**src/rtl/branch_predict_unit_if.sv**
```systemverilog
// rtl/branch_predict_unit_if.sv - IF lookup, ID resolve and statistics bundle for branch_predict_unit
`ifndef INST_ID_LEN
`define INST_ID_LEN 6
`endif

interface branch_predict_unit_if #(
    parameter int ADDR_W = 32,
    parameter int XLEN   = 32,
    parameter int IMM_W  = 32,
    parameter int CNT_W  = 32
);
    logic [ADDR_W-1:0]       if_pc_i;
    logic                    if_pred_taken_o;
    logic [ADDR_W-1:0]       if_pred_target_o;
    logic                    id_valid_i;
    logic                    id_stall_i;
    logic [`INST_ID_LEN-1:0] instr_id_i;
    logic [ADDR_W-1:0]       id_pc_i;
    logic [IMM_W-1:0]        imm_i;
    logic [XLEN-1:0]         reg_rs1_val_i;
    logic [XLEN-1:0]         reg_rs2_val_i;
    logic [XLEN-1:0]         fwd_rs1_val_i;
    logic [XLEN-1:0]         fwd_rs2_val_i;
    logic                    fwd_rs1_we_i;
    logic                    fwd_rs2_we_i;
    logic                    id_pred_taken_i;
    logic [ADDR_W-1:0]       id_pred_target_i;
    logic                    redirect_o;
    logic [ADDR_W-1:0]       redirect_pc_o;
    logic [CNT_W-1:0]        branch_cnt_o;
    logic [CNT_W-1:0]        mispredict_cnt_o;

    // Pipeline side: drives PCs and decoded operands, consumes predictions and redirects
    modport master (
        output if_pc_i, id_valid_i, id_stall_i, instr_id_i, id_pc_i, imm_i,
               reg_rs1_val_i, reg_rs2_val_i, fwd_rs1_val_i, fwd_rs2_val_i,
               fwd_rs1_we_i, fwd_rs2_we_i, id_pred_taken_i, id_pred_target_i,
        input  if_pred_taken_o, if_pred_target_o, redirect_o, redirect_pc_o,
               branch_cnt_o, mispredict_cnt_o
    );

    // Predictor side
    modport slave (
        input  if_pc_i, id_valid_i, id_stall_i, instr_id_i, id_pc_i, imm_i,
               reg_rs1_val_i, reg_rs2_val_i, fwd_rs1_val_i, fwd_rs2_val_i,
               fwd_rs1_we_i, fwd_rs2_we_i, id_pred_taken_i, id_pred_target_i,
        output if_pred_taken_o, if_pred_target_o, redirect_o, redirect_pc_o,
               branch_cnt_o, mispredict_cnt_o
    );
endinterface

```
**src/rtl/branch_predict_unit.sv**
```systemverilog
// rtl/branch_predict_unit.sv - direct-mapped BTB/BHT predictor with ID-stage branch resolution
`ifndef INST_ID_LEN
`define INST_ID_LEN 6
`endif
`ifndef ID_JAL
`define ID_JAL  6'd1
`define ID_JALR 6'd2
`define ID_BEQ  6'd3
`define ID_BNE  6'd4
`define ID_BLT  6'd5
`define ID_BGE  6'd6
`define ID_BLTU 6'd7
`define ID_BGEU 6'd8
`endif

module branch_predict_unit #(
    parameter int ADDR_W  = 32,
    parameter int XLEN    = 32,
    parameter int IMM_W   = 32,
    parameter int ENTRIES = 16,
    parameter int CNT_W   = 32
) (
    input logic                 clk,
    input logic                 rst,
    branch_predict_unit_if.slave bus
);
    localparam int IDX_W = $clog2(ENTRIES);
    localparam int TAG_W = ADDR_W - IDX_W - 2;

    logic [ENTRIES-1:0] valid_q;
    logic [ENTRIES-1:0] jump_q;
    logic [TAG_W-1:0]   tag_q    [ENTRIES];
    logic [ADDR_W-1:0]  target_q [ENTRIES];
    logic [1:0]         ctr_q    [ENTRIES];
    logic [CNT_W-1:0]   branch_cnt_q;
    logic [CNT_W-1:0]   mispredict_cnt_q;

    logic [IDX_W-1:0]  if_idx, id_idx;
    logic [TAG_W-1:0]  if_tag, id_tag;
    logic              if_hit, if_taken, id_hit;
    logic [XLEN-1:0]   rs1, rs2;
    logic [ADDR_W-1:0] imm_ext, pc_plus4, target, actual_next, pred_next;
    logic              is_cf, is_jump, is_jalr, taken, active, redirect;
    logic              unused_pc_bits;

    assign if_idx = bus.if_pc_i[IDX_W+1:2];
    assign if_tag = bus.if_pc_i[ADDR_W-1:IDX_W+2];
    assign id_idx = bus.id_pc_i[IDX_W+1:2];
    assign id_tag = bus.id_pc_i[ADDR_W-1:IDX_W+2];
    assign unused_pc_bits = ^{bus.if_pc_i[1:0], bus.id_pc_i[1:0]};

    // IF lookup reads registered tables, so a same-cycle update is never visible here
    always_comb begin
        if_hit   = valid_q[if_idx] && (tag_q[if_idx] == if_tag);
        if_taken = !rst && if_hit && (jump_q[if_idx] || ctr_q[if_idx][1]);
        bus.if_pred_taken_o  = if_taken;
        bus.if_pred_target_o = if_taken ? target_q[if_idx] : '0;
    end

    // ID resolve: operand select, condition evaluation, target and redirect decision
    always_comb begin
        rs1      = bus.fwd_rs1_we_i ? bus.fwd_rs1_val_i : bus.reg_rs1_val_i;
        rs2      = bus.fwd_rs2_we_i ? bus.fwd_rs2_val_i : bus.reg_rs2_val_i;
        imm_ext  = ADDR_W'($signed(bus.imm_i));
        pc_plus4 = bus.id_pc_i + ADDR_W'(4);
        is_cf    = 1'b1;
        is_jump  = 1'b0;
        is_jalr  = 1'b0;
        taken    = 1'b0;
        case (bus.instr_id_i)
            `ID_JAL:  begin is_jump = 1'b1; taken = 1'b1; end
            `ID_JALR: begin is_jump = 1'b1; is_jalr = 1'b1; taken = 1'b1; end
            `ID_BEQ:  taken = (rs1 == rs2);
            `ID_BNE:  taken = (rs1 != rs2);
            `ID_BLT:  taken = ($signed(rs1) <  $signed(rs2));
            `ID_BGE:  taken = ($signed(rs1) >= $signed(rs2));
            `ID_BLTU: taken = (rs1 <  rs2);
            `ID_BGEU: taken = (rs1 >= rs2);
            default:  is_cf = 1'b0;
        endcase
        target      = is_jalr ? ((ADDR_W'(rs1) + imm_ext) & ~ADDR_W'(1))
                              : (bus.id_pc_i + imm_ext);
        actual_next = taken ? target : pc_plus4;
        pred_next   = bus.id_pred_taken_i ? bus.id_pred_target_i : pc_plus4;
        active      = bus.id_valid_i && !bus.id_stall_i && !rst;
        id_hit      = valid_q[id_idx] && (tag_q[id_idx] == id_tag);
        redirect    = active && (is_cf ? (actual_next != pred_next) : bus.id_pred_taken_i);
        bus.redirect_o    = redirect;
        bus.redirect_pc_o = !redirect ? '0 : (is_cf ? actual_next : pc_plus4);
    end

    assign bus.branch_cnt_o     = branch_cnt_q;
    assign bus.mispredict_cnt_o = mispredict_cnt_q;

    // Table training and statistics on each resolved, unstalled instruction
    always_ff @(posedge clk) begin
        if (rst) begin
            valid_q          <= '0;
            branch_cnt_q     <= '0;
            mispredict_cnt_q <= '0;
            for (int i = 0; i < ENTRIES; i++) ctr_q[i] <= 2'b01;
        end else if (active) begin
            if (is_cf) begin
                if (branch_cnt_q != '1) branch_cnt_q <= branch_cnt_q + 1'b1;
                if (taken) begin
                    target_q[id_idx] <= target;
                    jump_q[id_idx]   <= is_jump;
                    if (id_hit) begin
                        if (ctr_q[id_idx] != 2'b11) ctr_q[id_idx] <= ctr_q[id_idx] + 2'b01;
                    end else begin
                        valid_q[id_idx] <= 1'b1;
                        tag_q[id_idx]   <= id_tag;
                        ctr_q[id_idx]   <= 2'b10;
                    end
                end else if (id_hit && ctr_q[id_idx] != 2'b00) begin
                    ctr_q[id_idx] <= ctr_q[id_idx] - 2'b01;
                end
            end else if (bus.id_pred_taken_i && tag_q[id_idx] == id_tag) begin
                valid_q[id_idx] <= 1'b0;
            end
            if (redirect && mispredict_cnt_q != '1) mispredict_cnt_q <= mispredict_cnt_q + 1'b1;
        end
    end
endmodule
```
**src/flat_wrapper.sv**
```systemverilog
// flat-port wrapper written by rule: the top's interface ports become plain ports
module branch_predict_unit_flat 
#(
    parameter int ADDR_W  = 32,
    parameter int XLEN    = 32,
    parameter int IMM_W   = 32,
    parameter int ENTRIES = 16,
    parameter int CNT_W   = 32
)
  (clk, rst, bus_if_pc_i, bus_id_valid_i, bus_id_stall_i, bus_instr_id_i, bus_id_pc_i, bus_imm_i, bus_reg_rs1_val_i, bus_reg_rs2_val_i, bus_fwd_rs1_val_i, bus_fwd_rs2_val_i, bus_fwd_rs1_we_i, bus_fwd_rs2_we_i, bus_id_pred_taken_i, bus_id_pred_target_i, bus_if_pred_taken_o, bus_if_pred_target_o, bus_redirect_o, bus_redirect_pc_o, bus_branch_cnt_o, bus_mispredict_cnt_o);
  branch_predict_unit_if #(.ADDR_W(ADDR_W), .XLEN(XLEN), .IMM_W(IMM_W), .CNT_W(CNT_W)) bus_i ();
  input logic clk;
  input logic rst;
  input wire logic [$bits(bus_i.if_pc_i)-1:0] bus_if_pc_i;
  input wire logic [$bits(bus_i.id_valid_i)-1:0] bus_id_valid_i;
  input wire logic [$bits(bus_i.id_stall_i)-1:0] bus_id_stall_i;
  input wire logic [$bits(bus_i.instr_id_i)-1:0] bus_instr_id_i;
  input wire logic [$bits(bus_i.id_pc_i)-1:0] bus_id_pc_i;
  input wire logic [$bits(bus_i.imm_i)-1:0] bus_imm_i;
  input wire logic [$bits(bus_i.reg_rs1_val_i)-1:0] bus_reg_rs1_val_i;
  input wire logic [$bits(bus_i.reg_rs2_val_i)-1:0] bus_reg_rs2_val_i;
  input wire logic [$bits(bus_i.fwd_rs1_val_i)-1:0] bus_fwd_rs1_val_i;
  input wire logic [$bits(bus_i.fwd_rs2_val_i)-1:0] bus_fwd_rs2_val_i;
  input wire logic [$bits(bus_i.fwd_rs1_we_i)-1:0] bus_fwd_rs1_we_i;
  input wire logic [$bits(bus_i.fwd_rs2_we_i)-1:0] bus_fwd_rs2_we_i;
  input wire logic [$bits(bus_i.id_pred_taken_i)-1:0] bus_id_pred_taken_i;
  input wire logic [$bits(bus_i.id_pred_target_i)-1:0] bus_id_pred_target_i;
  output wire logic [$bits(bus_i.if_pred_taken_o)-1:0] bus_if_pred_taken_o;
  output wire logic [$bits(bus_i.if_pred_target_o)-1:0] bus_if_pred_target_o;
  output wire logic [$bits(bus_i.redirect_o)-1:0] bus_redirect_o;
  output wire logic [$bits(bus_i.redirect_pc_o)-1:0] bus_redirect_pc_o;
  output wire logic [$bits(bus_i.branch_cnt_o)-1:0] bus_branch_cnt_o;
  output wire logic [$bits(bus_i.mispredict_cnt_o)-1:0] bus_mispredict_cnt_o;
  assign bus_i.if_pc_i = bus_if_pc_i;
  assign bus_i.id_valid_i = bus_id_valid_i;
  assign bus_i.id_stall_i = bus_id_stall_i;
  assign bus_i.instr_id_i = bus_instr_id_i;
  assign bus_i.id_pc_i = bus_id_pc_i;
  assign bus_i.imm_i = bus_imm_i;
  assign bus_i.reg_rs1_val_i = bus_reg_rs1_val_i;
  assign bus_i.reg_rs2_val_i = bus_reg_rs2_val_i;
  assign bus_i.fwd_rs1_val_i = bus_fwd_rs1_val_i;
  assign bus_i.fwd_rs2_val_i = bus_fwd_rs2_val_i;
  assign bus_i.fwd_rs1_we_i = bus_fwd_rs1_we_i;
  assign bus_i.fwd_rs2_we_i = bus_fwd_rs2_we_i;
  assign bus_i.id_pred_taken_i = bus_id_pred_taken_i;
  assign bus_i.id_pred_target_i = bus_id_pred_target_i;
  assign bus_if_pred_taken_o = bus_i.if_pred_taken_o;
  assign bus_if_pred_target_o = bus_i.if_pred_target_o;
  assign bus_redirect_o = bus_i.redirect_o;
  assign bus_redirect_pc_o = bus_i.redirect_pc_o;
  assign bus_branch_cnt_o = bus_i.branch_cnt_o;
  assign bus_mispredict_cnt_o = bus_i.mispredict_cnt_o;
  branch_predict_unit #(.ADDR_W(ADDR_W), .XLEN(XLEN), .IMM_W(IMM_W), .ENTRIES(ENTRIES), .CNT_W(CNT_W)) u_core (.clk(clk), .rst(rst), .bus(bus_i));
endmodule
```
**config.mk**
```make
export PLATFORM = asap7
export DESIGN_NAME = branch_predict_unit_flat
export DESIGN_NICKNAME = d
export VERILOG_FILES = /design/src/rtl/branch_predict_unit_if.sv /design/src/rtl/branch_predict_unit.sv /design/src/flat_wrapper.sv
export SDC_FILE = /design/constraint.sdc
export NUM_CORES = 2
export LEC_CHECK = 0
export ABC_CLOCK_PERIOD_IN_PS = 1507
export CORE_ASPECT_RATIO = 0.8
export CORE_MARGIN = 1
export CORE_UTILIZATION = 42
export CORNER = TC
export DETAILED_ROUTE_END_ITERATION = 10
export DONT_BUFFER_PORTS = 1
export GPL_TIMING_DRIVEN = 0
export PLACE_DENSITY_LB_ADDON = 0.08
export SYNTH_ARGS = -nofsm -noshare
export SYNTH_HDL_FRONTEND = slang
export SYNTH_SLANG_ARGS = --single-unit
export TNS_END_PERCENT = 1
```
**constraint.sdc**
```tcl
# times in ps, capacitances in fF
create_clock -name clk -period 1507 [get_ports clk]
set_input_delay 301.4 -clock clk [delete_from_list [all_inputs] [get_ports clk]]
set_output_delay 301.4 -clock clk [all_outputs]
set_load 1 [all_outputs]
```
**asap7_excerpts/config.mk**
```make
# Some lines of asap7/config.mk
# The design's config.mk overrides what is set with ?=.
export DONT_USE_CELLS          = *x1p*_ASAP7* *xp*_ASAP7*
export DONT_USE_CELLS          += SDF* ICG*
export IO_PLACER_H             ?= M4
export IO_PLACER_V             ?= M5
export MIN_ROUTING_LAYER       ?= M2
export MIN_CLK_ROUTING_LAYER   ?= M4
export MAX_ROUTING_LAYER       ?= M7
```
**asap7_excerpts/tech.lef**
```lef
# Some lines of asap7/lef/asap7_tech_1x_201209.lef
LAYER M1
  TYPE ROUTING ;
  DIRECTION VERTICAL ;
  PITCH 0.036 ;
  WIDTH 0.018 ;
END M1
LAYER M2
  TYPE ROUTING ;
  DIRECTION HORIZONTAL ;
  WIDTH 0.018 ;
  PITCH 0.045 0.036 ;
END M2
LAYER M3
  TYPE ROUTING ;
  DIRECTION VERTICAL ;
  PITCH 0.036 ;
  WIDTH 0.018 ;
END M3
LAYER M4
  TYPE ROUTING ;
  DIRECTION HORIZONTAL ;
  PITCH 0.048 ;
  WIDTH 0.024 ;
END M4
LAYER M5
  TYPE ROUTING ;
  DIRECTION VERTICAL ;
  PITCH 0.048 ;
  WIDTH 0.024 ;
END M5
LAYER M6
  TYPE ROUTING ;
  DIRECTION HORIZONTAL ;
  PITCH 0.064 ;
  WIDTH 0.032 ;
END M6
LAYER M7
  TYPE ROUTING ;
  DIRECTION VERTICAL ;
  PITCH 0.064 ;
  WIDTH 0.032 ;
  TYPE ROUTING ;
  DIRECTION VERTICAL ;
END M7
# Some lines of asap7/lef/asap7sc7p5t_28_R_1x_220121a.lef
SITE asap7sc7p5t
  CLASS CORE ;
  SIZE 0.054 BY 0.270 ;
END asap7sc7p5t
```
**asap7_excerpts/setRC.tcl**
```tcl
# Some lines of asap7/setRC.tcl
# kohm/um and fF/um, for estimates until the routed wires are extracted.
set_layer_rc -layer M2 -resistance 4.62311E-02 -capacitance 1.84542E-01
set_layer_rc -layer M3 -resistance 3.63251E-02 -capacitance 1.53955E-01
set_layer_rc -layer M4 -resistance 2.03083E-02 -capacitance 1.89434E-01
set_layer_rc -layer M5 -resistance 1.93005E-02 -capacitance 1.71593E-01
set_layer_rc -layer M6 -resistance 1.18619E-02 -capacitance 1.76146E-01
set_layer_rc -layer M7 -resistance 1.25311E-02 -capacitance 1.47030E-01
set_wire_rc -signal -resistance 3.23151E-02 -capacitance 1.73323E-01
set_wire_rc -clock -resistance 5.13971E-02 -capacitance 1.44549E-01
```
**asap7_excerpts/cells.lib**
```liberty
/* Excerpt of the cell library that the flow read, with its values unchanged. It holds, for a
   selection of cell families, the type with the most total area after synthesis. Some cells of the
   worst setup path after layout are included. Delay tables are given for some arcs of that path,
   cut to the rows and columns near its slews and loads. Of an arc's conditions, only those that set
   its delay on the path are kept. Units and nominal conditions, the same in each file, are given
   once. Other cells, attributes and tables are omitted. */
/* asap7/lib/NLDM/asap7sc7p5t_AO_RVT_TT_nldm_211120.lib.gz */
library (asap7sc7p5t_AO_RVT_TT_nldm_211120) {
  delay_model : table_lookup;
  capacitive_load_unit (1,ff);
  leakage_power_unit : "1pW";
  time_unit : "1ps";
  voltage_unit : "1V";
  nom_temperature : 25;
  nom_voltage : 0.7;
  operating_conditions (PVT_0P7V_25C) {
    process : 1;
    temperature : 25;
    voltage : 0.7;
  }
  cell (AO21x1_ASAP7_75t_R) {
    area : 0.08748;
    leakage_power () {
      value : 121.333;
    }
    pin (Y) {
      direction : output;
      function : "(A1 * A2) + (B)";
      max_capacitance : 46.08;
    }
    pin (A1) {
      direction : input;
      capacitance : 0.556025;
    }
    pin (A2) {
      direction : input;
      capacitance : 0.57002;
    }
    pin (B) {
      direction : input;
      capacitance : 0.570737;
    }
  }
}
/* asap7/lib/NLDM/asap7sc7p5t_INVBUF_RVT_TT_nldm_220122.lib.gz */
library (asap7sc7p5t_INVBUF_RVT_TT_nldm_211120) {
  lu_table_template (delay_template_7x7_x1) {
    variable_1 : input_net_transition;
    variable_2 : total_output_net_capacitance;
  }
  cell (BUFx6f_ASAP7_75t_R) {
    area : 0.1458;
    pin (Y) {
      direction : output;
      function : "A";
      max_capacitance : 184.32;
      timing () {
        related_pin : "A";
        timing_sense : positive_unate;
        timing_type : combinational;
        cell_rise (delay_template_7x7_x1) {
          index_1 ("20, 40");
          index_2 ("5.76, 11.52");
          values ( \
            "22.1322, 26.3731", \
            "27.1907, 31.4782" \
          );
        }
      }
    }
    pin (A) {
      direction : input;
      capacitance : 1.20287;
    }
  }
}
/* asap7/lib/NLDM/asap7sc7p5t_OA_RVT_TT_nldm_211120.lib.gz */
library (asap7sc7p5t_OA_RVT_TT_nldm_211120) {
  lu_table_template (delay_template_7x7_x1) {
    variable_1 : input_net_transition;
    variable_2 : total_output_net_capacitance;
  }
  cell (OA211x2_ASAP7_75t_R) {
    area : 0.11664;
    leakage_power () {
      value : 158.446;
    }
    pin (Y) {
      direction : output;
      function : "(A1 * B * C) + (A2 * B * C)";
      max_capacitance : 92.16;
      timing () {
        related_pin : "C";
        timing_sense : positive_unate;
        timing_type : combinational;
        when : "(A1 * A2 * B)";
        cell_fall (delay_template_7x7_x1) {
          index_1 ("40, 80");
          index_2 ("1.44, 2.88");
          values ( \
            "49.774, 53.8421", \
            "64.0913, 68.2256" \
          );
        }
      }
    }
    pin (A1) {
      direction : input;
      capacitance : 0.488092;
    }
    pin (A2) {
      direction : input;
      capacitance : 0.516908;
    }
    pin (B) {
      direction : input;
      capacitance : 0.393812;
    }
    pin (C) {
      direction : input;
      capacitance : 0.404454;
    }
  }
}
/* asap7/lib/NLDM/asap7sc7p5t_SEQ_RVT_TT_nldm_220123.lib */
library (asap7sc7p5t_SEQ_RVT_TT_nldm_220123) {
  cell (DFFHQNx1_ASAP7_75t_R) {
    area : 0.2916;
    leakage_power () {
      value : 229.737;
    }
    pin (QN) {
      direction : output;
      function : "IQN";
      max_capacitance : 46.08;
    }
    pin (CLK) {
      direction : input;
      capacitance : 0.474736;
    }
    pin (D) {
      direction : input;
      capacitance : 0.558822;
    }
    ff (IQN,IQNN) {
      clocked_on : "CLK";
      next_state : "!D";
    }
  }
}
/* asap7/lib/NLDM/asap7sc7p5t_SIMPLE_RVT_TT_nldm_211120.lib.gz */
library (asap7sc7p5t_SIMPLE_RVT_TT_nldm_211120) {
  lu_table_template (delay_template_7x7_x1) {
    variable_1 : input_net_transition;
    variable_2 : total_output_net_capacitance;
  }
  cell (MAJx2_ASAP7_75t_R) {
    area : 0.13122;
    pin (Y) {
      direction : output;
      function : "(A * B) + (A * C) + (B * C)";
      max_capacitance : 92.16;
      timing () {
        related_pin : "C";
        timing_sense : positive_unate;
        timing_type : combinational;
        when : "(A * !B)";
        cell_rise (delay_template_7x7_x1) {
          index_1 ("5, 10, 20, 40");
          index_2 ("1.44, 2.88");
          values ( \
            "22.9437, 26.6765", \
            "24.3646, 28.1007", \
            "26.8897, 30.6036", \
            "31.1481, 34.9184" \
          );
        }
      }
    }
    pin (A) {
      direction : input;
      capacitance : 0.597618;
    }
    pin (B) {
      direction : input;
      capacitance : 1.12771;
    }
    pin (C) {
      direction : input;
      capacitance : 0.95901;
    }
  }
  cell (NAND2x1_ASAP7_75t_R) {
    area : 0.08748;
    leakage_power () {
      value : 91.2355;
    }
    pin (Y) {
      direction : output;
      function : "(!A) + (!B)";
      max_capacitance : 46.08;
      timing () {
        related_pin : "B";
        timing_sense : negative_unate;
        timing_type : combinational;
        cell_fall (delay_template_7x7_x1) {
          index_1 ("20, 40");
          index_2 ("1.44, 2.88");
          values ( \
            "13.1088, 17.7457", \
            "16.8992, 23.1671" \
          );
        }
      }
    }
    pin (A) {
      direction : input;
      capacitance : 0.990183;
    }
    pin (B) {
      direction : input;
      capacitance : 0.990331;
    }
  }
  cell (NOR2x1_ASAP7_75t_R) {
    area : 0.08748;
    leakage_power () {
      value : 82.0628;
    }
    pin (Y) {
      direction : output;
      function : "(!A * !B)";
      max_capacitance : 46.08;
    }
    pin (A) {
      direction : input;
      capacitance : 1.00136;
    }
    pin (B) {
      direction : input;
      capacitance : 1.01718;
    }
  }
  cell (OR4x1_ASAP7_75t_R) {
    area : 0.10206;
    pin (Y) {
      direction : output;
      function : "(A) + (B) + (C) + (D)";
      max_capacitance : 46.08;
      timing () {
        related_pin : "B";
        timing_sense : positive_unate;
        timing_type : combinational;
        cell_fall (delay_template_7x7_x1) {
          index_1 ("10, 20");
          index_2 ("0.72, 1.44");
          values ( \
            "35.3552, 39.434", \
            "37.5363, 41.6042" \
          );
        }
      }
    }
    pin (A) {
      direction : input;
      capacitance : 0.596175;
    }
    pin (B) {
      direction : input;
      capacitance : 0.551855;
    }
    pin (C) {
      direction : input;
      capacitance : 0.547777;
    }
    pin (D) {
      direction : input;
      capacitance : 0.567232;
    }
  }
}
```
# [Cells and area after synthesis, for the excerpt's cell types]
[synth_cell_usage] lib_cell="DFFHQNx1" count=1056 total_area_um2=307.930
[synth_cell_usage] lib_cell="AO21x1" count=1227 total_area_um2=107.338
[synth_cell_usage] lib_cell="OA211x2" count=721 total_area_um2=84.097
[synth_cell_usage] lib_cell="NAND2x1" count=802 total_area_um2=70.159
[synth_cell_usage] lib_cell="NOR2x1" count=618 total_area_um2=54.063
[synth_cell_usage] lib_cell="MAJx2" count=54 total_area_um2=7.086
[synth_cell_usage] lib_cell="OR4x1" count=40 total_area_um2=4.082
[synth_cell_usage] lib_cell="BUFx6f" count=7 total_area_um2=1.021
[synth_cell_usage] lib_cell="types not in the excerpt (38)" count=3551 total_area_um2=314.534
[synth_cell_usage] lib_cell="all cells" count=8076 total_area_um2=950.310

# [Cell delays on the worst setup path of the routed design]
# Extracted parasitics: loads include the wires, and delays are computed at the effective capacitance, not at the whole load.
[layout_path_start] kind="input to output" port_arrival_ps=301.4
[layout_arcs] lib_cell="INVx2" arc="A -> Y" edges="fall -> rise" wire_delay_in_ps=0.8 in_slew_ps=2.4 load_cap_fF=1.80 cell_delay_ps=6.2
[layout_arcs] lib_cell="BUFx4f" arc="A -> Y" edges="rise -> rise" wire_delay_in_ps=0.1 in_slew_ps=9.4 load_cap_fF=8.84 cell_delay_ps=23.7
[layout_arcs] lib_cell="BUFx6f" arc="A -> Y" edges="rise -> rise" wire_delay_in_ps=0.6 in_slew_ps=25.1 load_cap_fF=11.03 cell_delay_ps=25.7
[layout_arcs] lib_cell="BUFx6f" arc="A -> Y" edges="rise -> rise" wire_delay_in_ps=2.0 in_slew_ps=23.4 load_cap_fF=10.90 cell_delay_ps=24.9
[layout_arcs] lib_cell="AO21x1" arc="A1 -> Y" edges="rise -> rise" wire_delay_in_ps=4.5 in_slew_ps=26.2 load_cap_fF=3.82 cell_delay_ps=34.0
[layout_arcs] lib_cell="NAND2x1" arc="B -> Y" edges="rise -> fall" wire_delay_in_ps=0.4 in_slew_ps=38.7 load_cap_fF=2.07 cell_delay_ps=19.3
[layout_arcs] lib_cell="FAx1" arc="B -> CON" edges="fall -> rise" wire_delay_in_ps=0.1 in_slew_ps=23.3 load_cap_fF=3.36 cell_delay_ps=47.2
[layout_arcs] lib_cell="MAJx2" arc="B -> Y" edges="rise -> rise" wire_delay_in_ps=0.3 in_slew_ps=77.1 load_cap_fF=1.05 cell_delay_ps=41.3
[layout_arcs] lib_cell="MAJx2" arc="C -> Y" edges="rise -> rise" wire_delay_in_ps=0.1 in_slew_ps=12.2 load_cap_fF=2.82 cell_delay_ps=28.3
[layout_arcs] lib_cell="AND4x1" arc="B -> Y" edges="rise -> rise" wire_delay_in_ps=0.4 in_slew_ps=19.3 load_cap_fF=1.71 cell_delay_ps=36.4
[layout_arcs] lib_cell="OA211x2" arc="A2 -> Y" edges="rise -> rise" wire_delay_in_ps=0.3 in_slew_ps=23.4 load_cap_fF=3.57 cell_delay_ps=36.6
[layout_arcs] lib_cell="OA21x2" arc="A2 -> Y" edges="rise -> rise" wire_delay_in_ps=0.3 in_slew_ps=23.9 load_cap_fF=1.20 cell_delay_ps=25.5
[layout_arcs] lib_cell="OA31x2" arc="A3 -> Y" edges="rise -> rise" wire_delay_in_ps=0.1 in_slew_ps=11.7 load_cap_fF=1.05 cell_delay_ps=25.8
[layout_arcs] lib_cell="XNOR2x2" arc="B -> Y" edges="rise -> fall" wire_delay_in_ps=0.1 in_slew_ps=12.2 load_cap_fF=13.81 cell_delay_ps=56.9
[layout_arcs] lib_cell="OA211x2" arc="C -> Y" edges="fall -> fall" wire_delay_in_ps=5.0 in_slew_ps=60.1 load_cap_fF=0.61 cell_delay_ps=54.6
[layout_arcs] lib_cell="OR4x1" arc="B -> Y" edges="fall -> fall" wire_delay_in_ps=0.0 in_slew_ps=13.3 load_cap_fF=0.71 cell_delay_ps=36.0
[layout_arcs] lib_cell="OR5x1" arc="D -> Y" edges="fall -> fall" wire_delay_in_ps=0.1 in_slew_ps=13.7 load_cap_fF=0.68 cell_delay_ps=46.3
[layout_arcs] lib_cell="OR5x1" arc="C -> Y" edges="fall -> fall" wire_delay_in_ps=0.1 in_slew_ps=15.5 load_cap_fF=1.29 cell_delay_ps=48.7
[layout_arcs] lib_cell="OR4x1" arc="A -> Y" edges="fall -> fall" wire_delay_in_ps=0.2 in_slew_ps=20.5 load_cap_fF=2.25 cell_delay_ps=42.7
[layout_arcs] lib_cell="OR3x2" arc="B -> Y" edges="fall -> fall" wire_delay_in_ps=0.3 in_slew_ps=25.4 load_cap_fF=8.38 cell_delay_ps=53.1
[layout_arcs] lib_cell="BUFx6f" arc="A -> Y" edges="fall -> fall" wire_delay_in_ps=4.0 in_slew_ps=43.4 load_cap_fF=9.45 cell_delay_ps=31.7
[layout_arcs] lib_cell="BUFx2" arc="A -> Y" edges="fall -> fall" wire_delay_in_ps=0.4 in_slew_ps=18.6 load_cap_fF=12.42 cell_delay_ps=37.2
[layout_arcs] lib_cell="AND3x1" arc="A -> Y" edges="fall -> fall" wire_delay_in_ps=9.5 in_slew_ps=59.2 load_cap_fF=5.43 cell_delay_ps=41.0
[layout_path_end] arrival_ps=1158.3 t_required_ps=1205.6 path_slack_ps=47.3

==> flow_results.org <==
** Job
- Max-cap violations in this run came to 0.

** Layout
- Across the whole layout, storage elements account for 308 um^2.
- The repair_antennas step left the layout with diodes totalling 0.
- Share of layout cells above drive strength 1 :: 35.7%
- The area growth from synthesis to layout is 5.13%.
- The multi-input combinational cells in the finished layout cover a total of 559 um^2.
- Fill cells in the final layout number 12000.
- Final net count :: 8408
- Non-Filler Cell Area, Final :: 999 um^2

** Routing
- M4 wire length :: 8.63 mm
- After detailed routing, the number of vias per cell comes to 9.55.
- The detailed router put a total of 14.9 mm of wire on M2.
- Wire length per cell :: 4.68 um
- Total Routed Length :: 40.5 mm
- Wire length on M3 :: 15.8 mm
- Detailed Routing Iterations Pass 1 :: 5
- Drt first-iter violations :: 2171
- In the routed design, unresolved DRC markers number 0.
- The count of nets left with antenna violations once routing finished came out at 0.
- The final route contains 82700 vias.

** Place
- Number of buffers added on ports :: 0
- Final HPWL from detailed placement :: 31.2 mm
- Once placement finished, the instance area stood at 964 um^2.
- Final GP Congestion :: 0.722
- OpenSTA, run right after detailed placement, puts the worst setup slack at 55.4 ps.

** Timing
- Summed over all failing endpoints, the final setup total negative slack is 0 ps.
- Achievable frequency :: 685 MHz
- Headroom to the max-slew limit came out at 43.0%.
- Setup repair after global routing left no endpoint under its margin.
- Actual transition at the worst max-transition pin :: 183 ps
- Final Hold Fails :: 0
- Setup violations remaining at the end of the flow were counted as 0.
- On the final layout, the worst clock skew is 17.7 ps.
- After layout, the minimum clock period comes to 1460 ps.
- Hold_ws :: 54.5 ps
- Period utilization :: 96.9%
- Fin worst setup slack :: 47.3 ps
- Max Slew Vio Count :: 0

** Min path
- Hold Path Class :: flop to flop
- Counting instances, the worst hold path has a depth of 1.

** Worst setup path
- The worst register-to-register path begins at u_core.tag_q[6][2].
- STA classifies the critical path startpoint as an input pin.
- The worst register-to-register path ends at u_core.tag_q[13][20].
- Last element of the critical path :: bus_redirect_pc_o[0]
- Worst setup EP type :: output port
- Required time reported for the critical path endpoint :: 1206 ps
- Slack of the worst reg-to-reg path :: 852 ps
- The number of cells on the worst reg-to-reg path is 14.
- In this run the worst setup path begins at bus_fwd_rs1_we_i.
- Setup CP Type :: input pin to output port
- Data on the critical path arrives at its endpoint at 1158 ps.
- Along the worst path, the maximum fanout reaches 10.

** Global routing
- Via count of the first global-routing pass :: 65700
- Gr usage total :: 18.8%
- After global routing, the most crowded layer is M2.
- M4 global-route usage :: 15.7%
- The first global-routing pass estimated 52.2 mm of wire.
- Overflow left after global routing :: 0
- Pin count of the biggest net entering global routing :: 25
- Global routing consumed, on the M3 layer, 30.8% of the routing resources.
- M2 usage :: 43.8%

** Clocking
- Clock tree synthesis found a total of 1056 sinks.
- In this run, post-CTS hold repair placed 0 buffers.
- Clock latency on the worst-skew pair, taken at its later pin, is 111 ps.
- Root buffer cell :: BUFx16f_ASAP7_75t_R
- In this run, post-CTS repair resized a total of 0 instances.
- TritonCTS built the clock tree.
- Num CTS Buffers :: 59
- Maximum buffer depth of the clock tree :: 3
- Post-CTS setup buffers :: 0
- Clock-pin slew was measured on the worst setup and hold paths at 18 ps.
- Level count of the clock H-tree :: 2

** Logic synthesis
- Counting every instance in the synthesized netlist gives 8076.
- Of all flip-flops after synthesis, the portion carrying an async set or reset was 0%.
- Sequential fraction of the synthesis area :: 32.4%
- Mapped cell area :: 950 um^2
- Avg Cell Area, Syn :: 0.118 um^2
- For this run, the number of Yosys warnings is 1.
- Among all flip-flop cells after synthesis, the most frequent one is DFFHQNx1_ASAP7_75t_R.
- Synthesis inferred 1056 register bits.
- Library cells used by synthesis :: 46
- Total nets after synthesis :: 8347

** Status
- Result of the run :: complete, no violations

** Die
- Die area :: 0.00246 mm^2
- The core region is 0.00225 mm^2.
- Initial core utilization :: 42.2%
- Std cell rows :: 157
- In this run the horizontal extent of the chip is 55.2 um.
- The floorplan step set the die height to 44.5 um.
- Num ports :: 399

** Power and ir drop
- The design draws 2.18 mW.
- Maximum vdd ir drop :: 1.37 mV
- Power density of the placed cells :: 2180 mW/mm^2
- Leakage power figure :: 944 nW
per-stage QoR:
step / util [%] / cells
2_1_floorplan: - / 8076
3_3_place_gp: 42.8 / 8549
3_5_place_dp: 42.8 / 8549
4_1_cts: 44.4 / 8660
5_1_grt: 44.4 / 8660
6_report: 44.4 / 8660
flip-flops by register name, indices dropped and copies added (netlist names):
signal                       flops
u_core.ctr_q                    32
u_core.jump_q                   16
u_core.bus.mispredict_cnt_o     32
u_core.valid_q                  16
u_core.bus.branch_cnt_o         32
u_core.tag_q                   416
u_core.target_q                512
worst max-delay path, stage by stage:
cell	delay, ps
INVx2_ASAP7_75t_R	6
BUFx4f_ASAP7_75t_R	24
BUFx6f_ASAP7_75t_R	26
BUFx6f_ASAP7_75t_R	25
AO21x1_ASAP7_75t_R	34
NAND2x1_ASAP7_75t_R	19
FAx1_ASAP7_75t_R	47
MAJx2_ASAP7_75t_R	41
MAJx2_ASAP7_75t_R	28
AND4x1_ASAP7_75t_R	36
OA211x2_ASAP7_75t_R	37
OA21x2_ASAP7_75t_R	25
OA31x2_ASAP7_75t_R	26
XNOR2x2_ASAP7_75t_R	57
OA211x2_ASAP7_75t_R	55
OR4x1_ASAP7_75t_R	36
OR5x1_ASAP7_75t_R	46
OR5x1_ASAP7_75t_R	49
OR4x1_ASAP7_75t_R	43
OR3x2_ASAP7_75t_R	53
BUFx6f_ASAP7_75t_R	32
BUFx2_ASAP7_75t_R	37
AND3x1_ASAP7_75t_R	41
metal layers:
metal,vias up,part of all wire (%)
M4,915,21
M5,118,2.6
M7,-,0.24
M2,45600,37
M1,27400,-
M3,8583,39
M6,14,0.37
cells by family (layout without fill, tap and decap cells):
family,Yosys count,in the layout,synth area share (%)
xor gates and xnor gates,254,254,4.29
AOI/OAI and AO/OA,2657,2657,28.7
buffers and inverters,1389,1500,8.77
DFF,1056,1056,32.4
and+or+nand+nor,2664,2664,25.0
adders and majority gates,56,56,0.789
how the worst min path moves through the flow:
| stage | to | from |
|---|---|---|
| after floorplan | u_core.target_q[11][30] | u_core.target_q[11][30] |
| after global placement | u_core.target_q[13][29] | u_core.target_q[13][29] |
| after detailed placement | u_core.target_q[3][14] | u_core.target_q[3][14] |
| after CTS | u_core.target_q[3][14] | u_core.target_q[3][14] |
| after global routing | u_core.target_q[13][14] | u_core.target_q[13][14] |
| final | u_core.target_q[7][14] | u_core.target_q[7][14] |
final cells by class:
cell class | instances | area share [%]
Clock buffer | 91 | 3.15
Sequential cell | 1056 | 30.8
Inverter | 650 | 2.85
Buffer | 739 | 5.49
Multi-Input combinational cell | 5631 | 56.0
Tap cell | 473 | 1.38
Clock inverter | 20 | 0.350
synthesized netlist by cell type (all sizes together) (22+ instances only):
cell	n	area share, %
XOR2	133	2.3
AND2	427	3.9
AND5	22	0.33
OR3	269	2.5
NOR2	618	5.7
OR4	40	0.43
INV	650	3.0
BUF	739	5.8
AND3	258	2.4
DFFHQN	1056	32
AOI21	110	1.4
OAI21	55	0.68
XNOR2	121	2.0
MAJ	54	0.75
OR2	142	1.3
AND4	43	0.46
NAND2	802	7.4
AO221	24	0.37
OA211	721	8.8
AO21	1232	11
OA21	433	4.7
where the power goes:
part           switching (mW)  internal, mW  leakage (nW)
combinational           0.259         0.205           662
sequential             0.0245         0.880           228
clock                   0.335         0.474          53.7
total                   0.618          1.56           944
cell usage in the layout, fill, tap and decap left out, drive strengths merged, types with 12 or more instances in the layout:
master / count
OA211: 721
OAI21: 55
XNOR2: 121
NOR2: 618
OA22: 12
NAND2: 802
OR5: 13
BUF: 830
INV: 665
AND5: 22
OR2: 142
MAJ: 54
OA21: 433
NAND3: 19
AO22: 14
AND2: 427
DFFHQN: 1056
AOI21: 110
OR4: 40
OR3: 269
AO221: 24
AND3: 258
XOR2: 133
AO21: 1232
AND4: 43
Note: power is estimated with default switching activity, not from simulation.
